### config.mk
export PLATFORM = ihp-sg13g2
export DESIGN_NAME = mac_seq_ctrl
export DESIGN_NICKNAME = d
export VERILOG_FILES = /design/src/rtl/mac_seq_ctrl.sv
export SDC_FILE = /design/constraint.sdc
export NUM_CORES = 1
export LEC_CHECK = 0
export ABC_AREA = 1
export BUFFER_PORTS_ARGS = -buffer_cell sg13g2_buf_2
export CAP_MARGIN = 10
export CORE_AREA = 20 20 124 127
export CTS_BUF_LIST = sg13g2_buf_8 sg13g2_buf_16
export DETAILED_ROUTE_END_ITERATION = 12
export DIE_AREA = 0 0 144 147
export PLACE_DENSITY = 0.91
export SYNTH_ARGS = -nofsm -noshare
export SYNTH_HDL_FRONTEND = slang
export SYNTH_SLANG_ARGS = --single-unit
### constraint.sdc
create_clock -name clk -period 4.29 [get_ports clk]
set_clock_uncertainty 0.2 [all_clocks]
set_input_delay 0.429 -clock clk [delete_from_list [all_inputs] [get_ports clk]]
set_output_delay 0.429 -clock clk [all_outputs]
set_load 0.02 [all_outputs]
### src/rtl/mac_seq_ctrl.sv
// mac_seq_ctrl: sequencer for the pipelined 8.8 fixed-point multiplier in the MAC path.
//
// On a start command it streams vec_len operand pairs into an external multiplier using a
// valid/ready handshake. A valid shift register follows the products through the multiplier,
// which has no valid signal of its own. The products are summed, and the dot product is
// returned on a held result handshake.
//
// Ports:
//   clk, reset          clock (posedge) and synchronous active-high reset
//   start, vec_len      one-cycle command and vector length (honoured only when idle)
//   op_valid, op_ready  operand pair handshake; op_in / op_w are 8.8 signed operands
//   mult_in, mult_w     operands to the multiplier (zero on bubbles)
//   mult_out            product from the multiplier, MULT_LAT cycles after mult_in/mult_w
//   busy                high whenever not idle
//   res_valid/res_ready result handshake; result is 8.8 signed, ovf flags clamping
//
// Build option: define SAT_EN to clamp the result to the 16-bit range and report ovf.
// Without SAT_EN the result wraps and ovf is tied low.

module mac_seq_ctrl #(
  parameter int unsigned MULT_LAT = 5,
  parameter int unsigned LEN_W    = 8,
  parameter int unsigned ACC_W    = 32
) (
  input  logic             clk,
  input  logic             reset,
  input  logic             start,
  input  logic [LEN_W-1:0] vec_len,
  input  logic             op_valid,
  output logic             op_ready,
  input  logic [15:0]      op_in,
  input  logic [15:0]      op_w,
  output logic [15:0]      mult_in,
  output logic [15:0]      mult_w,
  input  logic [15:0]      mult_out,
  output logic             busy,
  output logic             res_valid,
  input  logic             res_ready,
  output logic [15:0]      result,
  output logic             ovf
);

  typedef enum logic [1:0] {StIdle, StFeed, StDrain, StDone} state_e;

  localparam logic [LEN_W-1:0] LenOne = LEN_W'(1);

  state_e              state_q, state_d;
  logic [LEN_W-1:0]    len_q;
  logic [LEN_W-1:0]    issue_cnt_q;
  logic [MULT_LAT-1:0] vld_sr_q;
  logic [ACC_W-1:0]    acc_q;
  logic [15:0]         result_q;
  logic                ovf_q;

  logic                fire;
  logic                start_go;
  logic [ACC_W-1:0]    prod_ext;
  logic [15:0]         result_d;
  logic                ovf_d;

  assign prod_ext = {{(ACC_W-16){mult_out[15]}}, mult_out};

  // Next state and handshake outputs.
  always_comb begin
    state_d  = state_q;
    op_ready = 1'b0;
    start_go = 1'b0;
    unique case (state_q)
      StIdle: begin
        if (start) begin
          start_go = 1'b1;
          state_d  = (vec_len != '0) ? StFeed : StDone;
        end
      end
      StFeed: begin
        op_ready = (issue_cnt_q < len_q);
        if (op_valid && op_ready && (issue_cnt_q == len_q - LenOne)) begin
          state_d = StDrain;
        end
      end
      StDrain: begin
        // All-zero valid register also means no accumulate is pending this cycle.
        if (vld_sr_q == '0) begin
          state_d = StDone;
        end
      end
      StDone: begin
        if (res_ready) begin
          state_d = StIdle;
        end
      end
      default: state_d = StIdle;
    endcase
  end

  assign fire = op_valid & op_ready;

  // Bubbles present zero operands so a stray product can never be non-zero.
  always_comb begin
    mult_in = 16'h0000;
    mult_w  = 16'h0000;
    if (fire) begin
      mult_in = op_in;
      mult_w  = op_w;
    end
  end

  // Result formatting from the final accumulator value.
  always_comb begin
`ifdef SAT_EN
    result_d = acc_q[15:0];
    ovf_d    = 1'b0;
    // Bits above bit 15 must all match the sign for the value to fit in 16 bits.
    if (!((&acc_q[ACC_W-1:15]) || (~|acc_q[ACC_W-1:15]))) begin
      ovf_d    = 1'b1;
      result_d = acc_q[ACC_W-1] ? 16'h8000 : 16'h7FFF;
    end
`else
    result_d = acc_q[15:0];
    ovf_d    = 1'b0;
`endif
  end

  always_ff @(posedge clk) begin
    if (reset) begin
      state_q     <= StIdle;
      len_q       <= '0;
      issue_cnt_q <= '0;
      vld_sr_q    <= '0;
      acc_q       <= '0;
      result_q    <= 16'h0000;
      ovf_q       <= 1'b0;
    end else begin
      state_q <= state_d;
      if (start_go) begin
        len_q       <= vec_len;
        issue_cnt_q <= '0;
        vld_sr_q    <= '0;
        acc_q       <= '0;
      end else begin
        vld_sr_q <= {vld_sr_q[MULT_LAT-2:0], fire};
        if (fire) begin
          issue_cnt_q <= issue_cnt_q + LenOne;
        end
        if (vld_sr_q[MULT_LAT-1]) begin
          acc_q <= acc_q + prod_ext;
        end
      end
      // Result and ovf are captured only on entry to DONE and held until accepted.
      if (state_q == StIdle && start_go && state_d == StDone) begin
        result_q <= 16'h0000;
        ovf_q    <= 1'b0;
      end else if (state_q == StDrain && state_d == StDone) begin
        result_q <= result_d;
        ovf_q    <= ovf_d;
      end
    end
  end

  assign busy      = (state_q != StIdle);
  assign res_valid = (state_q == StDone);
  assign result    = result_q;
  assign ovf       = ovf_q;

endmodule
### ihp-sg13g2_excerpts/config.mk
# Excerpt of ihp-sg13g2/config.mk
# The design's config.mk overrides what is set with ?=.
export DONT_USE_CELLS += \
sg13g2_lgcp_1 \
sg13g2_sighold \
sg13g2_slgcp_1 \
sg13g2_dfrbp_2
export CORE_MARGIN ?= 17.5
export PLACE_DENSITY ?= 0.65
export MIN_ROUTING_LAYER    ?= Metal2
export MAX_ROUTING_LAYER    ?= Metal5
### ihp-sg13g2_excerpts/tech.lef
# Excerpt of ihp-sg13g2/lef/sg13g2_tech.lef
LAYER Metal1
  TYPE ROUTING ;
  DIRECTION HORIZONTAL ;
  PITCH 0.42 ;
  WIDTH 0.16 ;
END Metal1
LAYER Metal2
  TYPE ROUTING ;
  DIRECTION VERTICAL ;
  PITCH 0.48 ;
  WIDTH 0.20 ;
END Metal2
LAYER Metal3
  TYPE ROUTING ;
  DIRECTION HORIZONTAL ;
  PITCH 0.42 ;
  WIDTH 0.20 ;
END Metal3
LAYER Metal4
  TYPE ROUTING ;
  DIRECTION VERTICAL ;
  PITCH 0.48 ;
  WIDTH 0.20 ;
END Metal4
LAYER Metal5
  TYPE ROUTING ;
  DIRECTION HORIZONTAL ;
  PITCH 0.42 ;
  WIDTH 0.20 ;
END Metal5
# Excerpt of ihp-sg13g2/lef/sg13g2_stdcell.lef
SITE CoreSite
  CLASS CORE ;
  SIZE 0.48 BY 3.78 ;
END CoreSite
### ihp-sg13g2_excerpts/setRC.tcl
# Excerpt of ihp-sg13g2/setRC.tcl
# Resistance in kohm and capacitance in pF, per um of wire. Final timing uses extracted values instead.
set_layer_rc -layer Metal2 -resistance 2.53519E-03 -capacitance 1.69121E-04
set_layer_rc -layer Metal3 -resistance 1.54329E-03 -capacitance 1.82832E-04
set_layer_rc -layer Metal4 -resistance 6.31424E-04 -capacitance 1.66454E-04
set_layer_rc -layer Metal5 -resistance 6.84051E-04 -capacitance 8.57431E-05
set_wire_rc -signal -resistance 2.07259E-03 -capacitance 1.73072E-04
set_wire_rc -clock -resistance 2.48603E-03 -capacitance 1.44812E-04
### ihp-sg13g2_excerpts/cells.lib
/* An excerpt, not the whole library; the values are those that the flow read. Cells: for some kinds
   of gate, the type with the most instances after synthesis. It also covers part of the worst setup
   path after layout. Some of that path's arcs have their delay table, with only the index points
   near the path's slews and loads. Other cells, attributes and tables are omitted. */
/* ihp-sg13g2/lib/sg13g2_stdcell_typ_1p20V_25C.lib */
library (sg13g2_stdcell_typ_1p20V_25C) {
  delay_model : table_lookup;
  capacitive_load_unit (1,pf);
  leakage_power_unit : "1pW";
  time_unit : "1ns";
  voltage_unit : "1V";
  input_threshold_pct_fall : 50;
  input_threshold_pct_rise : 50;
  nom_temperature : 25;
  nom_voltage : 1.2;
  output_threshold_pct_fall : 50;
  output_threshold_pct_rise : 50;
  slew_lower_threshold_pct_fall : 20;
  slew_lower_threshold_pct_rise : 20;
  slew_upper_threshold_pct_fall : 80;
  slew_upper_threshold_pct_rise : 80;
  operating_conditions (sg13g2_stdcell_typ_1p20V_25C) {
    process : 1;
    temperature : 25;
    voltage : 1.2;
  }
  lu_table_template (TIMING_DELAY_7x7ds1) {
    variable_1 : input_net_transition;
    variable_2 : total_output_net_capacitance;
  }
  cell (sg13g2_a21oi_1) {
    area : 9.072;
    cell_leakage_power : 114.477;
    pin (Y) {
      direction : "output";
      function : "!((A1*A2)+B1)";
    }
    pin (A1) {
      direction : "input";
      capacitance : 0.00301392;
    }
    pin (A2) {
      direction : "input";
      capacitance : 0.00304949;
    }
    pin (B1) {
      direction : "input";
      capacitance : 0.00287829;
    }
  }
  cell (sg13g2_buf_1) {
    area : 7.2576;
    pin (X) {
      direction : "output";
      function : "A";
      timing () {
        related_pin : "A";
        timing_sense : positive_unate;
        timing_type : combinational;
        cell_fall (TIMING_DELAY_7x7ds1) {
          index_1 ("0.0186, 0.0966, 0.174");
          index_2 ("0.0234, 0.039");
          values ( \
            "0.107891, 0.142774", \
            "0.142136, 0.177085", \
            "0.163464, 0.198522" \
          );
        }
      }
    }
    pin (A) {
      direction : "input";
      capacitance : 0.00226339;
    }
  }
  cell (sg13g2_dfrbpq_1) {
    area : 48.9888;
    cell_leakage_power : 510.516;
    pin (Q) {
      direction : "output";
      function : "IQ";
      timing () {
        related_pin : "CLK";
        timing_sense : non_unate;
        timing_type : rising_edge;
        cell_rise (TIMING_DELAY_7x7ds1) {
          index_1 ("0.0186, 0.0966");
          index_2 ("0.001, 0.0234");
          values ( \
            "0.156312, 0.221556", \
            "0.193883, 0.259702" \
          );
        }
      }
    }
    pin (CLK) {
      direction : "input";
      capacitance : 0.00276968;
    }
    pin (D) {
      direction : "input";
      capacitance : 0.00141962;
    }
    pin (RESET_B) {
      direction : "input";
      capacitance : 0.00508666;
    }
    ff (IQ,IQN) {
      clear : "RESET_B'";
      clocked_on : "CLK";
      next_state : "D";
    }
  }
  cell (sg13g2_inv_1) {
    area : 5.4432;
    pin (Y) {
      direction : "output";
      function : "!(A)";
      timing () {
        related_pin : "A";
        timing_sense : negative_unate;
        timing_type : combinational;
        cell_rise (TIMING_DELAY_7x7ds1) {
          index_1 ("0.0186, 0.0966");
          index_2 ("0.001, 0.0234");
          values ( \
            "0.0205647, 0.0848969", \
            "0.0398334, 0.127379" \
          );
        }
      }
    }
    pin (A) {
      direction : "input";
      capacitance : 0.00286745;
    }
  }
  cell (sg13g2_nand2_1) {
    area : 7.2576;
    cell_leakage_power : 81.2456;
    pin (Y) {
      direction : "output";
      function : "!(A*B)";
    }
    pin (A) {
      direction : "input";
      capacitance : 0.00288593;
    }
    pin (B) {
      direction : "input";
      capacitance : 0.00297812;
    }
  }
  cell (sg13g2_nand2_2) {
    area : 10.8864;
    pin (Y) {
      direction : "output";
      function : "!(A*B)";
      timing () {
        related_pin : "A";
        timing_sense : negative_unate;
        timing_type : combinational;
        cell_rise (TIMING_DELAY_7x7ds1) {
          index_1 ("0.0186, 0.0966");
          index_2 ("0.001, 0.0468");
          values ( \
            "0.0204448, 0.0866931", \
            "0.0389719, 0.129352" \
          );
        }
      }
    }
    pin (A) {
      direction : "input";
      capacitance : 0.00559162;
    }
    pin (B) {
      direction : "input";
      capacitance : 0.00571313;
    }
  }
  cell (sg13g2_nand3b_1) {
    area : 12.7008;
    pin (Y) {
      direction : "output";
      function : "!(!A_N*B*C)";
      timing () {
        related_pin : "B";
        timing_sense : negative_unate;
        timing_type : combinational;
        cell_rise (TIMING_DELAY_7x7ds1) {
          index_1 ("0.0186, 0.0966, 0.174");
          index_2 ("0.001, 0.0234, 0.039");
          values ( \
            "0.0291764, 0.0932452, 0.136665", \
            "0.0570372, 0.136611, 0.18119", \
            "0.0722879, 0.171515, 0.220624" \
          );
        }
      }
    }
    pin (A_N) {
      direction : "input";
      capacitance : 0.00222256;
    }
    pin (B) {
      direction : "input";
      capacitance : 0.00297309;
    }
    pin (C) {
      direction : "input";
      capacitance : 0.00298984;
    }
  }
  cell (sg13g2_nor2_2) {
    area : 10.8864;
    pin (Y) {
      direction : "output";
      function : "!(A+B)";
      timing () {
        related_pin : "B";
        timing_sense : negative_unate;
        timing_type : combinational;
        cell_rise (TIMING_DELAY_7x7ds1) {
          index_1 ("0.0186, 0.0966");
          index_2 ("0.001, 0.0234, 0.039");
          values ( \
            "0.0310609, 0.0993172, 0.144975", \
            "0.0515849, 0.133242, 0.179925" \
          );
        }
      }
    }
    pin (A) {
      direction : "input";
      capacitance : 0.00580332;
    }
    pin (B) {
      direction : "input";
      capacitance : 0.00560432;
    }
  }
  cell (sg13g2_nor2b_1) {
    area : 9.072;
    cell_leakage_power : 130.258;
    pin (Y) {
      direction : "output";
      function : "!(A+!B_N)";
    }
    pin (A) {
      direction : "input";
      capacitance : 0.00292348;
    }
    pin (B_N) {
      direction : "input";
      capacitance : 0.00226593;
    }
  }
  cell (sg13g2_o21ai_1) {
    area : 9.072;
    pin (Y) {
      direction : "output";
      function : "!((A1+A2)*B1)";
      timing () {
        related_pin : "A2";
        timing_sense : negative_unate;
        timing_type : combinational;
        cell_fall (TIMING_DELAY_7x7ds1) {
          index_1 ("0.0186, 0.0966");
          index_2 ("0.001, 0.0234, 0.039");
          values ( \
            "0.0393224, 0.133673, 0.19786", \
            "0.0625656, 0.168741, 0.233757" \
          );
        }
      }
    }
    pin (A1) {
      direction : "input";
      capacitance : 0.00337155;
    }
    pin (A2) {
      direction : "input";
      capacitance : 0.0033406;
    }
    pin (B1) {
      direction : "input";
      capacitance : 0.00320963;
    }
  }
}
### The excerpt's cells in the synthesized netlist

Cells by type
* nand2_1: count 58, total area 420.9 um^2
* dfrbpq_1: count 55, total area 2694.4 um^2
* nor2b_1: count 54, total area 489.9 um^2
* a21oi_1: count 45, total area 408.2 um^2
* inv_1: count 41, total area 223.2 um^2
* o21ai_1: count 29, total area 263.1 um^2
* buf_1: count 15, total area 108.9 um^2
* nand2_2: count 10, total area 108.9 um^2
* nor2_2: count 4, total area 43.5 um^2
* nand3b_1: count 1, total area 12.7 um^2
* types not in the excerpt (17): count 129, total area 1235.5 um^2
* total: count 441, total area 6009.2 um^2

### Slew, load and delay along the final worst setup path

Extracted parasitics: loads include the wires, and delays are computed at the effective capacitance, not at the whole load.

* kind: flip-flop to output port
* launch clock arrival: 0.1687 ns

Arc by arc
* dfrbpq_1: pins CLK -> Q, transitions rise -> rise, wire delay to the input 0.0000 ns, slew at the input 0.0288 ns, fanout 5, load 0.0225 pF, cell delay 0.2238 ns, arrival at the output 0.3925 ns
* inv_2: pins A -> Y, transitions rise -> fall, wire delay to the input 0.0001 ns, slew at the input 0.0981 ns, fanout 2, load 0.0131 pF, cell delay 0.0563 ns, arrival at the output 0.4490 ns
* nand2_2: pins A -> Y, transitions fall -> rise, wire delay to the input 0.0001 ns, slew at the input 0.0384 ns, fanout 2, load 0.0117 pF, cell delay 0.0420 ns, arrival at the output 0.4911 ns
* nand3_1: pins A -> Y, transitions rise -> fall, wire delay to the input 0.0002 ns, slew at the input 0.0465 ns, fanout 1, load 0.0066 pF, cell delay 0.0882 ns, arrival at the output 0.5794 ns
* inv_1: pins A -> Y, transitions fall -> rise, wire delay to the input 0.0001 ns, slew at the input 0.0798 ns, fanout 2, load 0.0083 pF, cell delay 0.0625 ns, arrival at the output 0.6420 ns
* o21ai_1: pins A2 -> Y, transitions rise -> fall, wire delay to the input 0.0001 ns, slew at the input 0.0510 ns, fanout 1, load 0.0037 pF, cell delay 0.0609 ns, arrival at the output 0.7029 ns
* nand3b_1: pins B -> Y, transitions fall -> rise, wire delay to the input 0.0000 ns, slew at the input 0.0433 ns, fanout 1, load 0.0067 pF, cell delay 0.0554 ns, arrival at the output 0.7584 ns
* nand3_1: pins A -> Y, transitions rise -> fall, wire delay to the input 0.0001 ns, slew at the input 0.0537 ns, fanout 1, load 0.0065 pF, cell delay 0.0898 ns, arrival at the output 0.8483 ns
* nand2_1: pins A -> Y, transitions fall -> rise, wire delay to the input 0.0001 ns, slew at the input 0.0794 ns, fanout 1, load 0.0034 pF, cell delay 0.0476 ns, arrival at the output 0.8960 ns
* nand3_1: pins A -> Y, transitions rise -> fall, wire delay to the input 0.0000 ns, slew at the input 0.0360 ns, fanout 1, load 0.0034 pF, cell delay 0.0643 ns, arrival at the output 0.9603 ns
* nand2_1: pins A -> Y, transitions fall -> rise, wire delay to the input 0.0000 ns, slew at the input 0.0550 ns, fanout 2, load 0.0107 pF, cell delay 0.0648 ns, arrival at the output 1.0251 ns
* nand2_2: pins A -> Y, transitions rise -> fall, wire delay to the input 0.0001 ns, slew at the input 0.0621 ns, fanout 2, load 0.0101 pF, cell delay 0.0616 ns, arrival at the output 1.0868 ns
* nor2_2: pins B -> Y, transitions fall -> rise, wire delay to the input 0.0001 ns, slew at the input 0.0572 ns, fanout 3, load 0.0199 pF, cell delay 0.1042 ns, arrival at the output 1.1911 ns
* inv_4: pins A -> Y, transitions rise -> fall, wire delay to the input 0.0002 ns, slew at the input 0.1011 ns, fanout 7, load 0.0290 pF, cell delay 0.0587 ns, arrival at the output 1.2499 ns
* buf_1: pins A -> X, transitions fall -> fall, wire delay to the input 0.0001 ns, slew at the input 0.0411 ns, fanout 8, load 0.0300 pF, cell delay 0.1324 ns, arrival at the output 1.3824 ns
* buf_1: pins A -> X, transitions fall -> fall, wire delay to the input 0.0001 ns, slew at the input 0.0988 ns, fanout 8, load 0.0328 pF, cell delay 0.1634 ns, arrival at the output 1.5458 ns
* nor2b_1: pins A -> Y, transitions fall -> rise, wire delay to the input 0.0005 ns, slew at the input 0.1072 ns, fanout 1, load 0.0049 pF, cell delay 0.0855 ns, arrival at the output 1.6318 ns
* buf_2: pins A -> X, transitions rise -> rise, wire delay to the input 0.0000 ns, slew at the input 0.0722 ns, fanout 1, load 0.0250 pF, cell delay 0.1188 ns, arrival at the output 1.7506 ns

* arrival time: 1.7510 ns
* required time: 3.6610 ns
* slack: 1.9100 ns

==> impl_metrics.toml <==
[timing]
maxSlewHeadroom = 0.7951
finalHoldViolCount = 0
fmax_ghz = 0.4202
tightest_slew_ns = 0.5138
drv_fanout = 0
period_minus_slack_ns = 2.380
period_share = 0.5548
rsz0062_at_grt = "false"
slew_violations = 0
setup_violations = 0
setup_slack_ns = 1.910
holdWs_ns = 0.08406
fin_setup_tns_ns = 0

[worst_setup_path]
rrSetupSlack_ns = 2.27
setup.worst_path.end_class = "output port"
cp_max_fo = 8
path_class = "flop to output port"
slowest_stage = "dfrbpq_1"
cp.arrival_ns = 1.75
crit_chain = "inv_2 -> nand2_2 -> nand3_1 -> inv_1 -> o21ai_1 -> nand3b_1 -> nand3_1 -> nand2_1 -> nand3_1 -> nand2_1 -> nand2_2 -> nor2_2 -> inv_4 -> buf_1 -> buf_1 -> nor2b_1 -> buf_2"
crit_required_ns = 3.66
path_common_cell = "nand3_1"
start_kind = "flop"
crit_path_max_incr_delay_ns = 0.22

[die]
die_x_um = 144
die_y_um = 147
coreArea_mm2 = 0.01058
rows = 27
io_pins = 113
taps = 0
start_util = 0.5679
fp.dieArea_mm2 = 0.02117

[clocking]
cts_tree = "done"
cts_setup_buffers = 0
h-tree-depth = 3
postCtsResizedCells = 0
cts_buffer_depth = 2
path_clk_slew_ns = 0.03
cts_buffers = 9
worstSkewPairLatency_ns = 0.17
cts_sinks = 55
hold_buffers = 0
cts-root-buf = "buf_8"

[layout]
finalNetCount = 683
diodes = 0
area_growth_pct = 27.51
seq_area_mm2 = 0.002694
drive_gt1_frac = 0.2238
multiInputGateArea_mm2 = 0.002936
fillCellCount = 488

[route]
metal2_length_um = 6385
drt-pass1-iter-count = 4
totalWireLength_um = 13090
route.metal3.wl_um = 6286
vias_per_cell = 5.264
dr_wl_metal4_um = 417
avgRoutedWirePerCell_um = 21.08
drc = 0
first_iter_violations = 200
antenna_left = 0
num_vias = 3269

[synthesis]
yosys.area.top_type = "dfrbpq_1"
syn_area_mm2 = 0.006009
yosysTopAreaCellShare = 0.4484
yosysUniqueCellTypes = 27
ys_seq_area_frac = 0.4484
yosysWarnings = 1
ys_top_cells_by_area = "dfrbpq_1, nor2b_1, nand2_1"
syn_avg_cell_area_um2 = 13.63
synthCells = 441
ys_ff_latch = 55

[global_route]
grt_pass1_wl_um = 20640
grt-ovfl-total = 0
grt_max_degree = 9
grt_pass1_vias = 3257
grt_usage = 0.08462
antenna_found_initial = 0

[pwr]
irDropWorstVdd_v = 0.001675
p_per_area_mw_per_mm2 = 142.8
total_leakage_power_nw = 228.3

[placed_design]
numPortBuffers = 111
place_ws_ns = 2.080
routabilityCongestion = 0.6646
dp_hpwl_um = 11030

[job]
cap_violations = 0

[worst_hold_path]
hold_path_class = "flop to flop"

[outcome]
outcome = "completed"
worst max-delay path, delay by kind of cell, from the launching register on:
family | cells | cell delay, ns
flops | 1 | 0.22
simple gates | 10 | 0.70
buf+inv | 6 | 0.59
compound gates | 1 | 0.06
routing by layer:
metal,GRT usage,share of wire,vias up
Metal5,0,0,-
Metal4,0.001107,0.032,0
Metal3,0.1422,0.48,89
Metal2,0.2030,0.49,1426
Metal1,-,-,1754
metrics by stage:
step           cell area, um^2  cells    util  power, mW
4_1_cts                   7662    621  0.7241      1.100
6_report                  7662    621  0.7241      1.094
2_1_floorplan             6401    495       -     0.7816
5_1_grt                   7662    621  0.7241      1.130
3_5_place_dp              7444    611  0.7035     0.8268
3_3_place_gp              7444    611  0.7035     0.8222
layout make-up:
class	count	share of cell area
Clock buffer	9	0.02771
Sequential cell	55	0.3516
Tie cell	56	0.05304
Inverter	45	0.03339
Timing Repair Buffer	131	0.1504
Multi-Input combinational cell	324	0.3831
Clock inverter	1	0.0007104
cells by family after synthesis:
kind of cell | Yosys count | share of synthesized area
compound gates | 78 | 0.1195
xor+xnor | 25 | 0.06039
buf+inv | 60 | 0.06069
flops | 55 | 0.4484
other cells | 2 | 0.002416
simple gates | 221 | 0.3086
synth_stat cells:
| library cell | count |
|---|---|
| nand2_1 | 58 |
| dfrbpq_1 | 55 |
| nor2b_1 | 54 |
| nor2_1 | 52 |
| a21oi_1 | 45 |
| inv_1 | 41 |
| o21ai_1 | 29 |
| buf_1 | 15 |
| xnor2_1 | 15 |
| nor3_1 | 13 |
| nand3_1 | 11 |
| nand2_2 | 10 |
| xor2_1 | 10 |
| nand2b_1 | 7 |
| nor2_2 | 4 |
| nor4_1 | 4 |
| or2_1 | 4 |
| a22oi_1 | 3 |
| inv_2 | 3 |
| a221oi_1 | 1 |
| and3_1 | 1 |
| inv_4 | 1 |
| nand3b_1 | 1 |
| nand4_1 | 1 |
| nor3_2 | 1 |
| tiehi | 1 |
| tielo | 1 |
where the power goes:
group / switching, mW / total (mW) / internal [mW]
clock network: 0.116 / 0.271 / 0.155
registers: 0.00410 / 0.708 / 0.704
logic: 0.0660 / 0.115 / 0.0487
sequential cells by signal, summed over array words and instances, names as in the netlist:
register / count
result: 16
issue_cnt_q: 8
state_q: 2
vld_sr_q: 5
acc_q: 16
len_q: 8
worst paths after layout:
kind / startpoint / cells after the start / end
setup / recovery: len_q[1] / 17 / mult_w[3]
hold reg to reg: vld_sr_q[0] / 2 / vld_sr_q[1]
hold / removal: vld_sr_q[0] / 2 / vld_sr_q[1]
setup reg to reg: len_q[1] / 20 / issue_cnt_q[7]
cell usage in the layout (no fill, tap or decap), types with 20 or more instances in the layout:
master and n:
dfrbpq_1 55, nand2_1 58, buf_2 111, a21oi_1 45, o21ai_1 29, nor2_1 52, tiehi 55, buf_1 20
nor2b_1 54, inv_1 42
Note: power is estimated with default switching activity, not from simulation.
